File: config.mk
export PLATFORM = ihp-sg13g2
export DESIGN_NAME = pipe_stage_buf
export DESIGN_NICKNAME = d
export VERILOG_FILES = /design/src/rtl/pipe_stage_buf_pkg.sv /design/src/rtl/pipe_stage_buf_sat_counter.sv /design/src/rtl/pipe_stage_buf.sv
export SDC_FILE = /design/constraint.sdc
export NUM_CORES = 1
export LEC_CHECK = 0
export ABC_AREA = 1
export BUFFER_PORTS_ARGS = -buffer_cell sg13g2_buf_2
export CAP_MARGIN = 10
export CORE_MARGIN = 22
export CORE_UTILIZATION = 55
export DETAILED_ROUTE_END_ITERATION = 10
export GPL_TIMING_DRIVEN = 0
export PLACE_DENSITY = 0.86
export SETUP_SLACK_MARGIN = 0.5
export SLEW_MARGIN = 20
export SYNTH_ARGS = -nofsm -noshare
export SYNTH_HDL_FRONTEND = slang
export SYNTH_SLANG_ARGS = --single-unit
File: constraint.sdc
create_clock -name clk -period 2.8 [get_ports clk]
set_input_delay 0 -clock clk [delete_from_list [all_inputs] [get_ports clk]]
set_output_delay 0 -clock clk [all_outputs]
set_load 0.05 [all_outputs]
File: src/rtl/pipe_stage_buf_pkg.sv
// pipe_stage_buf_pkg: stage payload bundles and sizing helpers for the inter-stage buffers
package pipe_stage_buf_pkg;
  typedef struct packed {
    logic [31:0] pc;
    logic [31:0] pc4;
    logic [31:0] instr;
  } fd_payload_t;
  typedef struct packed {
    logic [31:0] pc;
    logic [31:0] imm;
    logic [4:0]  rd;
    logic        reg_we;
  } de_payload_t;
  typedef struct packed {
    logic [31:0] pc4;
    logic [31:0] alu;
    logic [31:0] store_data;
    logic [4:0]  rd;
    logic        mem_we;
    logic        mem_re;
    logic        reg_we;
  } em_payload_t;
  typedef struct packed {
    logic [31:0] result;
    logic [4:0]  rd;
    logic        reg_we;
  } mw_payload_t;
  localparam int FD_W = $bits(fd_payload_t);
  localparam int DE_W = $bits(de_payload_t);
  localparam int EM_W = $bits(em_payload_t);
  localparam int MW_W = $bits(mw_payload_t);
  function automatic int occ_w(input int depth);
    return $clog2(depth + 1);
  endfunction
  function automatic int ptr_w(input int depth);
    return depth > 1 ? $clog2(depth) : 1;
  endfunction
endpackage

File: src/rtl/pipe_stage_buf_sat_counter.sv
// sat_counter: performance counter that adds a variable amount per cycle and sticks at all-ones
module sat_counter #(
  parameter int CNT_W = 16,
  parameter int INC_W = 1
) (
  input  logic             clk,
  input  logic             rst,
  input  logic             clr,
  input  logic [INC_W-1:0] inc,
  output logic [CNT_W-1:0] cnt
);
  localparam int SW = (CNT_W > INC_W ? CNT_W : INC_W) + 1;
  logic [SW-1:0] sum;
  assign sum = SW'(cnt) + SW'(inc);
  always_ff @(posedge clk or negedge rst)
    if (!rst) cnt <= '0;
    else cnt <= clr ? '0 : (sum > SW'({CNT_W{1'b1}})) ? '1 : sum[CNT_W-1:0];
endmodule

File: src/rtl/pipe_stage_buf.sv
// pipe_stage_buf: elastic valid/ready queue between pipeline stages with stall, flush and perf counters
module pipe_stage_buf
  import pipe_stage_buf_pkg::*;
#(
  parameter int PAYLOAD_W = DE_W,
  parameter int DEPTH     = 2,
  parameter int CNT_W     = 16
) (
  input  logic                      clk,
  input  logic                      rst,
  input  logic                      in_valid_i,
  output logic                      in_ready_o,
  input  logic [PAYLOAD_W-1:0]      in_payload_i,
  output logic                      out_valid_o,
  input  logic                      out_ready_i,
  output logic [PAYLOAD_W-1:0]      out_payload_o,
  input  logic                      stall_i,
  input  logic                      flush_i,
  input  logic                      clr_cnt_i,
  output logic [occ_w(DEPTH)-1:0]   occupancy_o,
  output logic [CNT_W-1:0]          bp_cnt_o,
  output logic [CNT_W-1:0]          drop_cnt_o
);
  localparam int OW = occ_w(DEPTH);
  localparam int PW = ptr_w(DEPTH);
  logic [PAYLOAD_W-1:0] mem [DEPTH];
  logic [PW-1:0] rd_ptr, wr_ptr;
  logic [OW-1:0] occ, occ_nxt, drop_inc;
  logic push, pop, bp_hold;
  function automatic logic [PW-1:0] adv(input logic [PW-1:0] p);
    return (p == PW'(DEPTH - 1)) ? '0 : p + 1'b1;
  endfunction
  assign push          = in_valid_i & in_ready_o & !flush_i;
  assign out_valid_o   = (occ != '0) & !stall_i;
  assign pop           = out_valid_o & out_ready_i;
  assign out_payload_o = mem[rd_ptr];
  assign occupancy_o   = occ;
  assign occ_nxt       = occ + OW'(push) - OW'(pop);
  assign bp_hold       = (occ != '0) & (stall_i | !out_ready_i) & !flush_i;
  assign drop_inc      = flush_i ? occ - OW'(pop) : '0;
  // ready is registered from the next occupancy so downstream ready never reaches upstream combinationally
  always_ff @(posedge clk or negedge rst)
    if (!rst) begin
      occ        <= '0;
      rd_ptr     <= '0;
      wr_ptr     <= '0;
      in_ready_o <= 1'b0;
      for (int i = 0; i < DEPTH; i++) mem[i] <= '0;
    end else if (flush_i) begin
      occ        <= '0;
      rd_ptr     <= '0;
      wr_ptr     <= '0;
      in_ready_o <= 1'b1;
    end else begin
      occ        <= occ_nxt;
      in_ready_o <= occ_nxt != OW'(DEPTH);
      if (push) begin
        mem[wr_ptr] <= in_payload_i;
        wr_ptr      <= adv(wr_ptr);
      end
      if (pop) rd_ptr <= adv(rd_ptr);
    end
  sat_counter #(.CNT_W(CNT_W), .INC_W(OW)) u_bp_cnt (
    .clk (clk),
    .rst (rst),
    .clr (clr_cnt_i),
    .inc (OW'(bp_hold)),
    .cnt (bp_cnt_o)
  );
  sat_counter #(.CNT_W(CNT_W), .INC_W(OW)) u_drop_cnt (
    .clk (clk),
    .rst (rst),
    .clr (clr_cnt_i),
    .inc (drop_inc),
    .cnt (drop_cnt_o)
  );
endmodule

==> results of run 1 <==
==> synth_stat cells <==
master | number | share of area
nand2b_2 | 1 | 0.0010
xnor2_1 | 20 | 0.020
nor3_1 | 2 | 0.0012
or2_1 | 1 | 0.00062
inv_1 | 94 | 0.035
nand2_2 | 3 | 0.0022
buf_2 | 1 | 0.00062
nand4_1 | 2 | 0.0015
inv_2 | 1 | 0.00050
dfrbpq_1 | 177 | 0.60
a21oi_1 | 26 | 0.016
a21oi_2 | 10 | 0.010
buf_1 | 44 | 0.022
nand2b_1 | 9 | 0.0056
mux2_1 | 70 | 0.087
inv_4 | 1 | 0.00075
nor2_2 | 5 | 0.0037
nor2_1 | 8 | 0.0040
xor2_1 | 2 | 0.0020
nor2b_2 | 1 | 0.00087
nand3_1 | 9 | 0.0056
buf_4 | 2 | 0.0020
buf_16 | 1 | 0.0031
nand2_1 | 158 | 0.079
nor3_2 | 4 | 0.0045
and2_1 | 1 | 0.00062
nor2b_1 | 1 | 0.00062
o21ai_1 | 149 | 0.093
==> registers in the layout (all words and copies together), names as in the netlist <==
name and cells:
u_drop_cnt.cnt 16, occupancy_o 2, rd_ptr 1, u_bp_cnt.cnt 16
in_ready_o 1, mem 140, wr_ptr 1
==> logic make-up after synthesis <==
group | synth area share
and+or+nand+nor | 0.1111
AOI/OAI and AO/OA | 0.1192
DFF | 0.5963
buffers and inverters | 0.06414
muxes | 0.08735
xor gates and xnor gates | 0.02196
==> area by class of cell <==
| cell class | count | area share |
|---|---|---|
| Inverter | 96 | 0.02690 |
| Clock inverter | 15 | 0.004145 |
| Timing Repair Buffer | 352 | 0.1809 |
| Buffer | 48 | 0.02045 |
| Clock buffer | 49 | 0.07636 |
| Sequential cell | 177 | 0.4404 |
| Multi-Input combinational cell | 482 | 0.2508 |
==> power by group <==
part	internal (mW)	switching (mW)
Sequential	4.27	0.210
Clock	1.71	0.822
Combinational	0.598	1.04
Total	6.58	2.08
==> cell usage in the layout, fill, tap and decap left out, types with 3 or more instances in the layout <==
cell type,count
dfrbpq_1,175
nor2_1,7
nor2_2,6
buf_2,183
o21ai_1,149
buf_1,139
inv_1,109
nand2_2,3
nand3_1,9
nand2_1,158
nor3_2,4
nand2b_1,9
buf_4,3
buf_8,33
xnor2_1,20
a21oi_2,10
buf_16,17
dlygate4sd3_1,74
mux2_1,70
a21oi_1,26
==> worst min-delay path by stage <==
| stage | startpoint | to | slack (ps) |
|---|---|---|---|
| 2_1_floorplan | flush_i | occupancy_o[0] | 60 |
| 3_3_place_gp | flush_i | occupancy_o[0] | 170 |
| 3_5_place_dp | flush_i | occupancy_o[0] | 170 |
| 4_1_cts | out_ready_i | u_bp_cnt.cnt[0] | 4 |
| 5_1_grt | out_ready_i | rd_ptr | 40 |
| 6_report | out_ready_i | rd_ptr | 30 |
==> layer usage <==
metal / part of all wire / GRT usage / vias to the layer above
Metal5: 0 / 0 / -
Metal4: 0.037 / 0.001148 / 0
Metal3: 0.42 / 0.1589 / 222
Metal2: 0.54 / 0.2798 / 3275
Metal1: - / - / 3592
==> repair_timing <==
action / CTS / global route
resized for setup: 3 / 3
setup buffers: 5 / 17
pin swaps: 4 / 12
hold buffers: 74 / 0
endpoints found under the hold margin: 155 / 0
endpoints found under the setup margin: 20 / 24
==> tightest hold or removal path: cells and delay by family <==
family,cells,cell delay (ps)
compound gates,1,80
buf+inv,3,150
simple gates,2,90
==> impl_results.md, run 1 <==
- Status: finished with violations
- Failing checks: fanout limit
- Full die area: 42680 um2
- Synth cell types: 28
- TritonRoute pass-1 iters: 5
- Gpl congestion: 0.5445
- TritonCTS clock tree: done
- CP Max Fanout: 8
- Leakage power: 549.5 nW
- Final Slew Violations: 0
- Post-route antenna net violation count: 0
- Crit path from: occupancy_o[1]
- Diode count: 0
- Buffers on Ports: 181
- WP data required: 3030 ps
- Final Core Density: 0.7647
- Startpoint Class: flop
- Routed length per instance: 28.37 um
- Worst Setup EP: u_bp_cnt.cnt[5]
- Worst flop-to-flop path startpoint: occupancy_o[1]
- Min Tclk post-route: 2159 ps
- Vias in the first global route: 7340
- Worst vdd ir: 4.346 mV
- FF+latch area: 8675 um2
- Synth-to-Final Area Change: 35.46%
- CP Capture Type: flop
- Row count: 42
- Worst path cell trace: inv_1, nand2_1, nand3_1, nand2b_1, nand2b_2, nor2_2, nand3_1, nor2_2, nand2_2, nor2_2, nand3_1, nor2_2, nand2_2, nor3_2, nand3_1, buf_2, buf_4, buf_4, a21oi_1
- Gr usage total: 0.1065
- Final cell count without fillers: 1219
- Max clock buf depth: 3
- Setup TNS: 0 ps
- H-tree depth: 5
- First-iteration detailed-routing DRC count: 443
- Die X: 206.6 um
- CP max stage delay: 210 ps
- RR Endpoint: u_bp_cnt.cnt[5]
- WL Metal2: 18750 um
- Crit path buf inv count: 4
- RSZ-0062 raised after global routing: false
- Core Region: 25760 um2
- CTS Root Cell: buf_8
- Die Y: 206.6 um
- Worst hold stages: 6
- Dpl cells: 1059
- Final wirelength: 34580 um
- Drc violations: 0
- Sequential share of the synthesized area: 0.5963
- Fmax: 0.4631 GHz
- Syn_area_per_cell: 18.11 um2
- Pre-CTS WS: 287.1 ps
- Largest net degree at the start of global routing: 17
- Worst-path clk slew: 30 ps
- # IOs: 183
- Avg Vias per Cell: 5.815
- Metal3 Wirelength: 14550 um
- Syn nets: 880
- Total power draw: 8.651 mW
- Worst Reg2Reg Path Length in Cells: 19
- Power Density: 439.2 nW/um2
- Nets: 1283
- Fill count: 1032
- Seq cells post-synth: 177
- Clock Sinks: 177
- Grt total ovfl: 0
- Post-DP HPWL: 23850 um
- Initial core utilization: 0.5645
- R2R setup slack: 640 ps
- Share of layout cells above drive strength 1: 0.2174
- Worst hold margin: 27.29 ps
- Fin area: 19700 um2
- Placed cell areas: 16730 um2
- Setup ws final: 640.7 ps
- Tap cell count: 0
- Final hold vios: 0
- CTS buffer count: 49
- Ys Warns: 1
- Slew @ Worst Pin: 276.5 ps
- Area of the multi-input gates: 4941 um2
- Synth Cell Area: 14540 um2
- First-pass GRT wire length: 51830 um
- Metal4 wire length: 1277 um
- Clock skew: 4.349 ps
- Hold crit path type: in -> reg
- Final Setup Violations: 0
- CP Class: reg -> reg
- Slowest cell on crit path: dfrbpq_2
- Initial antenna violation count: 0
- Final period util: 0.7712
- Vias: 7089
- WP depth: 19
- CP delay by family, top: simple AND/OR/NAND/NOR gates
- CP arrival: 2390 ps
- Syn Inst Count: 803
- Maxcap violations: 0
- Max-fanout violation count: 1
- Slew HR: 0.8897
- Clock Latency Late Sink: 370 ps
(Power assumes the default switching activity.)
==> run 2, diff against run 1 <==
Settings changed: ABC_AREA 1 to 0, CORE_UTILIZATION 55 to 50, PLACE_DENSITY 0.86 to 0.83.
Clock period 2.8 ns to 1.93 ns, I/O delays scaled along.
==> run 2 against run 1 <==
The run still ends with fanout limit unresolved. Global-route usage is 1.7 points lower. Via count down 16%. Wire length is 7.9% lower. Clock skew increased by 2.9 ps. Synthesized cell count shrank 24%. Worst hold slack better by 5.3 ps. Die area is 9.4% higher. Critical endpoint is now u_bp_cnt.cnt[14]. Power is 42% higher. Largest cell class unchanged. Core utilization decreased by 8.4 points. Combinational power is 39% higher.
==> impl_results.md, run 2 <==
- Gr usage total: 0.08974 (-0.01675)
- Gpl congestion: 0.5802 (+6.6%)
- Number of flip-flops in the largest register: 140 (unchanged)
- Total power draw: 12.32 mW (+42%)
- Hold_sp: stall_i
- First-iteration detailed-routing DRC count: 273 (-38%)
- Largest cells by area after synthesis: dfrbpq_1 (59%), mux2_1 (26%), a21oi_1 (1.5%), xnor2_1 (1.3%), buf_2 (0.92%)
- Ys Warns: 1 (unchanged)
- RR Endpoint: u_bp_cnt.cnt[14]
- Nets: 1061 (-17%)
- Placed cell areas: 16890 um2 (+1.0%)
- Largest net degree at the start of global routing: 17 (unchanged)
- Pre-CTS WS: 232.6 ps (-54.48 ps)
- Worst Hold Endpoint: occupancy_o[1]
- GR Util Metal4: 0 (-0.001148)
- Worst vdd ir: 7.027 mV (+62%)
- Xor/xnor share of the synthesized area: 0.01961 (-0.002351)
- Worst flop-to-flop path startpoint: occupancy_o[1]
- Syn Inst Count: 609 (-24%)
- Final hold vios: 0 (unchanged)
- Clock Latency Late Sink: 370 ps (about the same)
- Fin area: 19900 um2 (+1.0%)
- Buffers on Ports: 180 (-0.55%)
- Tap cell count: 0 (unchanged)
- Synth Cell Area: 14800 um2 (+1.8%)
- Fill count: 1220 (+18%)
- Worst path cell trace: buf_16, buf_2, nor2_2, nor4_2, and2_1, buf_4, buf_2, nand3_1, a221oi_1
- Crit path buf inv count: 4 (unchanged)
- Post-route antenna net violation count: 0 (unchanged)
- FF+latch area: 8678 um2 (about the same)
- CP dominant cell by count: buf_2
- Setup TNS: 0 ps (unchanged)
- Metal4 wire length: 512 um (-60%)
- H-tree depth: 5 (unchanged)
- Most common cell after layout, fill and taps aside: buf_2
- TritonCTS clock tree: done
- Top cells by count, synth: mux2_1 (211), dfrbpq_1 (177), a21oi_1 (25), buf_1 (18)
- Min Tclk post-route: 1363 ps (-796.7 ps)
- Full die area: 46680 um2 (+9.4%)
- CP arrival: 1590 ps (-800 ps)
- Maxcap violations: 0 (unchanged)
- Routed length per instance: 31.94 um (+13%)
- Die X: 216.1 um (+4.6%)
- Setup ws final: 567.4 ps (-73.26 ps)
- Avg Vias per Cell: 5.991 (+3.0%)
- Area leader, netlist: dfrbpq_1
- Synth cell types: 34 (+21%)
- Startpoint Class: flop
- Hold crit path type: in -> reg
- CP Class: reg -> reg
- WL Metal2: 17080 um (-8.9%)
- Fmax: 0.7339 GHz (+58%)
- CTS buffer count: 49 (unchanged)
- Status: finished with violations
- Commonest cells after routing, fill and taps aside: buf_2 (223), mux2_1 (211), dfrbpq_1 (173), dlygate4sd3_1 (74), buf_1 (50)
- Diode count: 0 (unchanged)
- Metal3 Wirelength: 14250 um (-2.1%)
- Vias: 5973 (-16%)
- First-pass GRT wire length: 48120 um (-7.1%)
- Metal3 GRT Util: 0.1443 (-0.01455)
- TritonRoute pass-1 iters: 4 (-1)
- Post-DP HPWL: 22570 um (-5.4%)
- CTS Root Cell: buf_8
- Initial antenna violation count: 0 (unchanged)
- Final Setup Violations: 0 (unchanged)
- Syn_area_per_cell: 24.31 um2 (+34%)
- Failing checks: fanout limit
- Synth-to-Final Area Change: 34.43%
- Clock skew: 7.219 ps (+2.869 ps)
- CP max stage delay: 220 ps (about the same)
- Biggest regs: mem: 140 flops, u_bp_cnt.cnt: 16 flops, u_drop_cnt.cnt: 16 flops
- Slew @ Worst Pin: 254.3 ps (-22.13 ps)
- Core Region: 29230 um2 (+13%)
- Share of layout cells above drive strength 1: 0.3099 (+0.09254)
- Leakage power: 775.4 nW (+41%)
- Final wirelength: 31840 um (-7.9%)
- Grt total ovfl: 0 (unchanged)
- Area of the multi-input gates: 5652 um2 (+14%)
- Final Core Density: 0.6808 (-0.08390)
- Top-count cell post-synth: mux2_1
- Clock Sinks: 177 (unchanged)
- Initial core utilization: 0.5065 (-0.05807)
- Sequential share of the synthesized area: 0.5857 (-0.01060)
- Most Crowded Layer GR: Metal2
- Worst hold stages: 4 (-2)
- CP Capture Type: flop
- Dpl cells: 852 (-20%)
- R2R setup slack: 570 ps (-70 ps)
- Worst hold margin: 32.63 ps (+5.334 ps)
- Post-synthesis simple-gate area fraction: 0.07415 (-0.03690)
- RSZ-0062 raised after global routing: true
- Top reg by flops: mem
- CP Max Fanout: 8 (unchanged)
- Main combinational cell family by area after synthesis: multiplexers
- Slowest cell on crit path: dfrbpq_2
- Drc violations: 0 (unchanged)
- # IOs: 183 (unchanged)
- CP delay by family, top: simple AND/OR/NAND/NOR gates
- Final Slew Violations: 0 (unchanged)
- Power Density: 619.3 nW/um2 (+41%)
- Row count: 45 (+7.1%)
- Syn nets: 686 (-22%)
- Max-fanout violation count: 1 (unchanged)
- Vias in the first global route: 6584 (-10%)
- Mux contribution to synthesized area: 0.2586 (+0.1713)
- Compound-gate portion of the synthesized area: 0.02794 (-0.09122)
- Slew HR: 0.8986 (+0.008824)
- Worst-path clk slew: 30 ps (about the same)
- Final cell count without fillers: 997 (-18%)
- Worst Reg2Reg Path Length in Cells: 9 (-10)
- Primary FF master, synth: dfrbpq_1
- Seq cells post-synth: 177 (unchanged)
- Final period util: 0.7060 (-0.06518)
- Die Y: 216.1 um (+4.6%)
- Metal2 Use GR: 0.2235 (-0.05632)
- WP data required: 2160 ps (-870 ps)
- Synth top area share: 0.5857 (-0.01060)
- Max clock buf depth: 3 (unchanged)
==> run 2: cell count changes in the layout (fill, tap and decap cells not counted), moves of 8 or more <==
cell | before | now
a21oi_2 | 10 | 2
buf_1 | 139 | 50
buf_2 | 183 | 223
buf_4 | 3 | 13
inv_1 | 109 | 24
mux2_1 | 70 | 211
nand2_1 | 158 | 13
nor3_1 | 2 | 14
o21ai_1 | 149 | 10
==> run 2: area by class of cell <==
cell class | instances | area share
Buffer | 41 | 0.02352
Clock buffer | 49 | 0.07558
Clock inverter | 15 | 0.004103
Inverter | 9 | 0.002462
Multi-Input combinational cell | 382 | 0.2840
Sequential cell | 177 | 0.4361
Timing Repair Buffer | 324 | 0.1742
==> run 2: cells by family (layout without fill, tap and decap cells) <==
family          after synthesis  in the layout
simple gates                109            109
buf+inv                      50            438
flops                       177            177
xor+xnor                     20             20
mux                         211            211
compound gates               42             42
==> run 2: worst max path at each step <==
| stage | cells past startpoint | start | end |
|---|---|---|---|
| 2_1_floorplan | 7 | occupancy_o[0] | u_drop_cnt.cnt[14] |
| 3_3_place_gp | 1 | rst | mem[5] |
| 3_5_place_dp | 9 | occupancy_o[0] | u_bp_cnt.cnt[14] |
| 4_1_cts | 9 | occupancy_o[1] | u_bp_cnt.cnt[14] |
| 5_1_grt | 8 | u_bp_cnt.cnt[4] | u_bp_cnt.cnt[14] |
| 6_report | 9 | occupancy_o[1] | u_bp_cnt.cnt[14] |
==> run 2: worst min-delay path, cell delays in order <==
cell and delay [ps]:
buf_2 70, nand2b_1 170, a21oi_1 70, nor3_1 40
==> run 2: report_power, final <==
group / internal (mW) / switching (mW)
Sequential: 6.09 / 0.300
Clock: 2.48 / 1.17
Combinational: 1.05 / 1.23
==> run 2: layer usage <==
metal   part of all wire  vias to the layer above
Metal3              0.45                       78
Metal2              0.54                     2809
Metal4             0.016                        0
Metal1                 -                     3086
Metal5                 0                        -
==> run 2: repair_timing <==
action                                 4_1_cts  5_1_grt
resized for setup                           25       29
hold buffers                                74        0
setup endpoints to repair                  180      128
endpoints found under the hold margin      151        0
pin swaps                                    3        2
setup buffers                                5        2
==> run 3, diff against run 2 <==
Settings changed: ABC_AREA 0 to 1, CORE_UTILIZATION 50 to 49, PLACE_DENSITY 0.83 to 0.81.
Clock period 1.93 ns to 1.17 ns, I/O delays scaled along.
==> run 3 against run 2 <==
The flow finishes with violations (hold timing, fanout limit, setup timing). Highest routed layer is now Metal5. Sequential power rose by 71%. Die area rose by 0.19%. Worst hold slack got worse by 39 ps. Clock power rose by 73%. Register-to-register slack got worse by 2400 ps.
==> impl_results.md, run 3 (synthesized netlist as in run 1, its figures left out) <==
- Clock Sinks: 177 (unchanged)
- Largest net degree at the start of global routing: 17 (unchanged)
- Leakage power: 537.3 nW (-31%)
- Final Slew Violations: 0 (unchanged)
- CP arrival: 3180 ps (+1590 ps)
- Startpoint Class: flop
- Initial core utilization: 0.4975 (-0.009001)
- Pre-CTS WS: -1384 ps (-1616 ps)
- Avg Vias per Cell: 6.520 (+8.8%)
- Slew HR: 0.8832 (-0.01535)
- CP Capture Type: flop
- Row count: 45 (unchanged)
- Buffers on Ports: 181 (+0.56%)
- Clock skew: 9.686 ps (+2.468 ps)
- Final Setup Violations: 229 (+229)
- CP Max Fanout: 4 (-4)
- Setup ws final: -1785 ps (-2353 ps)
- Post-route antenna net violation count: 0 (unchanged)
- CP Class: reg -> reg
- Worst vdd ir: 26.11 mV (+270%)
- Area of the multi-input gates: 5274 um2 (-6.7%)
- Post-DP HPWL: 24250 um (+7.4%)
- Worst flop-to-flop path startpoint: occupancy_o[1]
- Final period util: 2.526 (+1.820)
- Number of flip-flops in the largest register: 140 (unchanged)
- Clock Latency Late Sink: 380 ps (about the same)
- Failing checks: hold timing, fanout limit, setup timing
- Vias in the first global route: 8742 (+33%)
- RSZ-0062 raised after global routing: true
- Hold_buf cts: 73 (-1.4%)
- FF+latch area: 8731 um2 (+0.61%)
- CTS Root Cell: buf_8
- CTS buffer count: 49 (unchanged)
- Max clock buf depth: 3 (unchanged)
- Status: finished with violations
- Crit path from: occupancy_o[1]
- Gr usage total: 0.1242 (+0.03447)
- First-pass GRT wire length: 66140 um (+37%)
- Full die area: 46770 um2 (+0.19%)
- R2R setup slack: -1790 ps (-2350 ps)
- Min Tclk post-route: 2955 ps (+1593 ps)
- Biggest regs: mem: 140 flops, u_bp_cnt.cnt: 16 flops, u_drop_cnt.cnt: 16 flops
- WP data required: 1390 ps (-770 ps)
- Top reg by flops: mem
- Core Region: 29230 um2 (unchanged)
- TritonCTS clock tree: done
- Gpl congestion: 0.5489 (-5.4%)
- Share of layout cells above drive strength 1: 0.3869 (+0.07702)
- Hold_sp: in_valid_i
- Fmax: 0.3384 GHz (-54%)
- Initial antenna violation count: 1 (+1)
- Grt total ovfl: 0 (unchanged)
- Final wirelength: 57780 um (+81%)
- TritonRoute pass-1 iters: 5 (+1)
- Synth-to-Final Area Change: 88.13%
- Most common cell after layout, fill and taps aside: buf_1
- Power Density: 868.0 nW/um2 (+40%)
- Hold crit path type: in -> reg
- H-tree depth: 5 (unchanged)
- First-iteration detailed-routing DRC count: 957 (+250%)
- Fill count: 517 (-58%)
- Tap cell count: 0 (unchanged)
- # IOs: 183 (unchanged)
- Die Y: 216.3 um (about the same)
- Maxcap violations: 0 (unchanged)
- Nets: 1581 (+49%)
- Vias: 9898 (+66%)
- Commonest cells after routing, fill and taps aside: buf_1 (243), buf_2 (152), o21ai_1 (149), dfrbpq_1 (144), buf_8 (141)
- Worst hold margin: -6.674 ps (-39.30 ps)
- Max-fanout violation count: 1 (unchanged)
- Drc violations: 0 (unchanged)
- Worst-path clk slew: 30 ps (about the same)
- Slew @ Worst Pin: 292.8 ps (+38.50 ps)
- Routed length per instance: 38.07 um (+19%)
- Die X: 216.3 um (about the same)
- Final hold vios: 1 (+1)
==> run 3: cell type report <==
class	instances	share of cell area
multi-input cells	482	0.1928
clock buffers	49	0.05498
inverters	96	0.01996
diodes	1	0.0001990
plain buffers	48	0.05910
repair buffers	650	0.3508
clock inverters	15	0.002985
flip-flops and latches	177	0.3192
==> run 3: metal layers <==
| metal | global-route usage | up-vias | routed length (um) |
|---|---|---|---|
| Metal5 | 0 | - | 142 |
| Metal3 | 0.1609 | 895 | 19580 |
| Metal4 | 0.02879 | 47 | 8296 |
| Metal2 | 0.3307 | 4758 | 29760 |
| Metal1 | - | 4198 | - |
==> run 3: critical path, cell delays in order (launching register included) <==
cell and delay [ps]:
dfrbpq_2 220, inv_4 40, nand2_2 40, nand3_1 150, nand2b_1 210, nand2b_2 180, nor2_2 110, nand3_1 180
buf_1 130, buf_1 90, buf_2 80, buf_2 80, buf_1 70, buf_1 60, buf_1 60, buf_1 60
buf_1 70, buf_1 70, buf_1 70, buf_1 60, buf_1 80, buf_1 90, buf_2 80, buf_1 70
buf_1 80, buf_2 100, xnor2_1 120, a21oi_1 140
==> run 3: power breakdown <==
part,internal [mW],switching [mW]
Clock,4.10,2.22
Combinational,3.24,3.27
Sequential,10.2,0.692
==> run 3: path summary, 6_finish.rpt <==
kind / to / cells past startpoint
setup / recovery: u_bp_cnt.cnt[5] / 27
hold / removal: wr_ptr / 5
setup reg to reg: u_bp_cnt.cnt[5] / 27
hold reg to reg: mem[107] / 2
max in group asynchronous: mem[18] / 6
min in group asynchronous: mem[66] / 3
==> run 3: repair_timing <==
action	CTS	global route
setup buffers	243	77
gates resized for setup	212	432
pin swaps	32	62
setup endpoints to repair	306	337
endpoints found under the hold margin	154	1
==> run 3: through the flow <==
step	std cells	setup TNS, ps	power (mW)	utilization	area (um2)
floorplan	803	-27280	13.39	-	15200
global placement	984	-233560	14.49	0.5764	16850
detailed placement	1060	-102760	14.65	0.5952	17400
CTS	1440	-31010	21.86	0.8010	23410
global route	1518	-72150	24.36	0.9359	27360
finish	1518	-58280	23.74	0.9359	27360
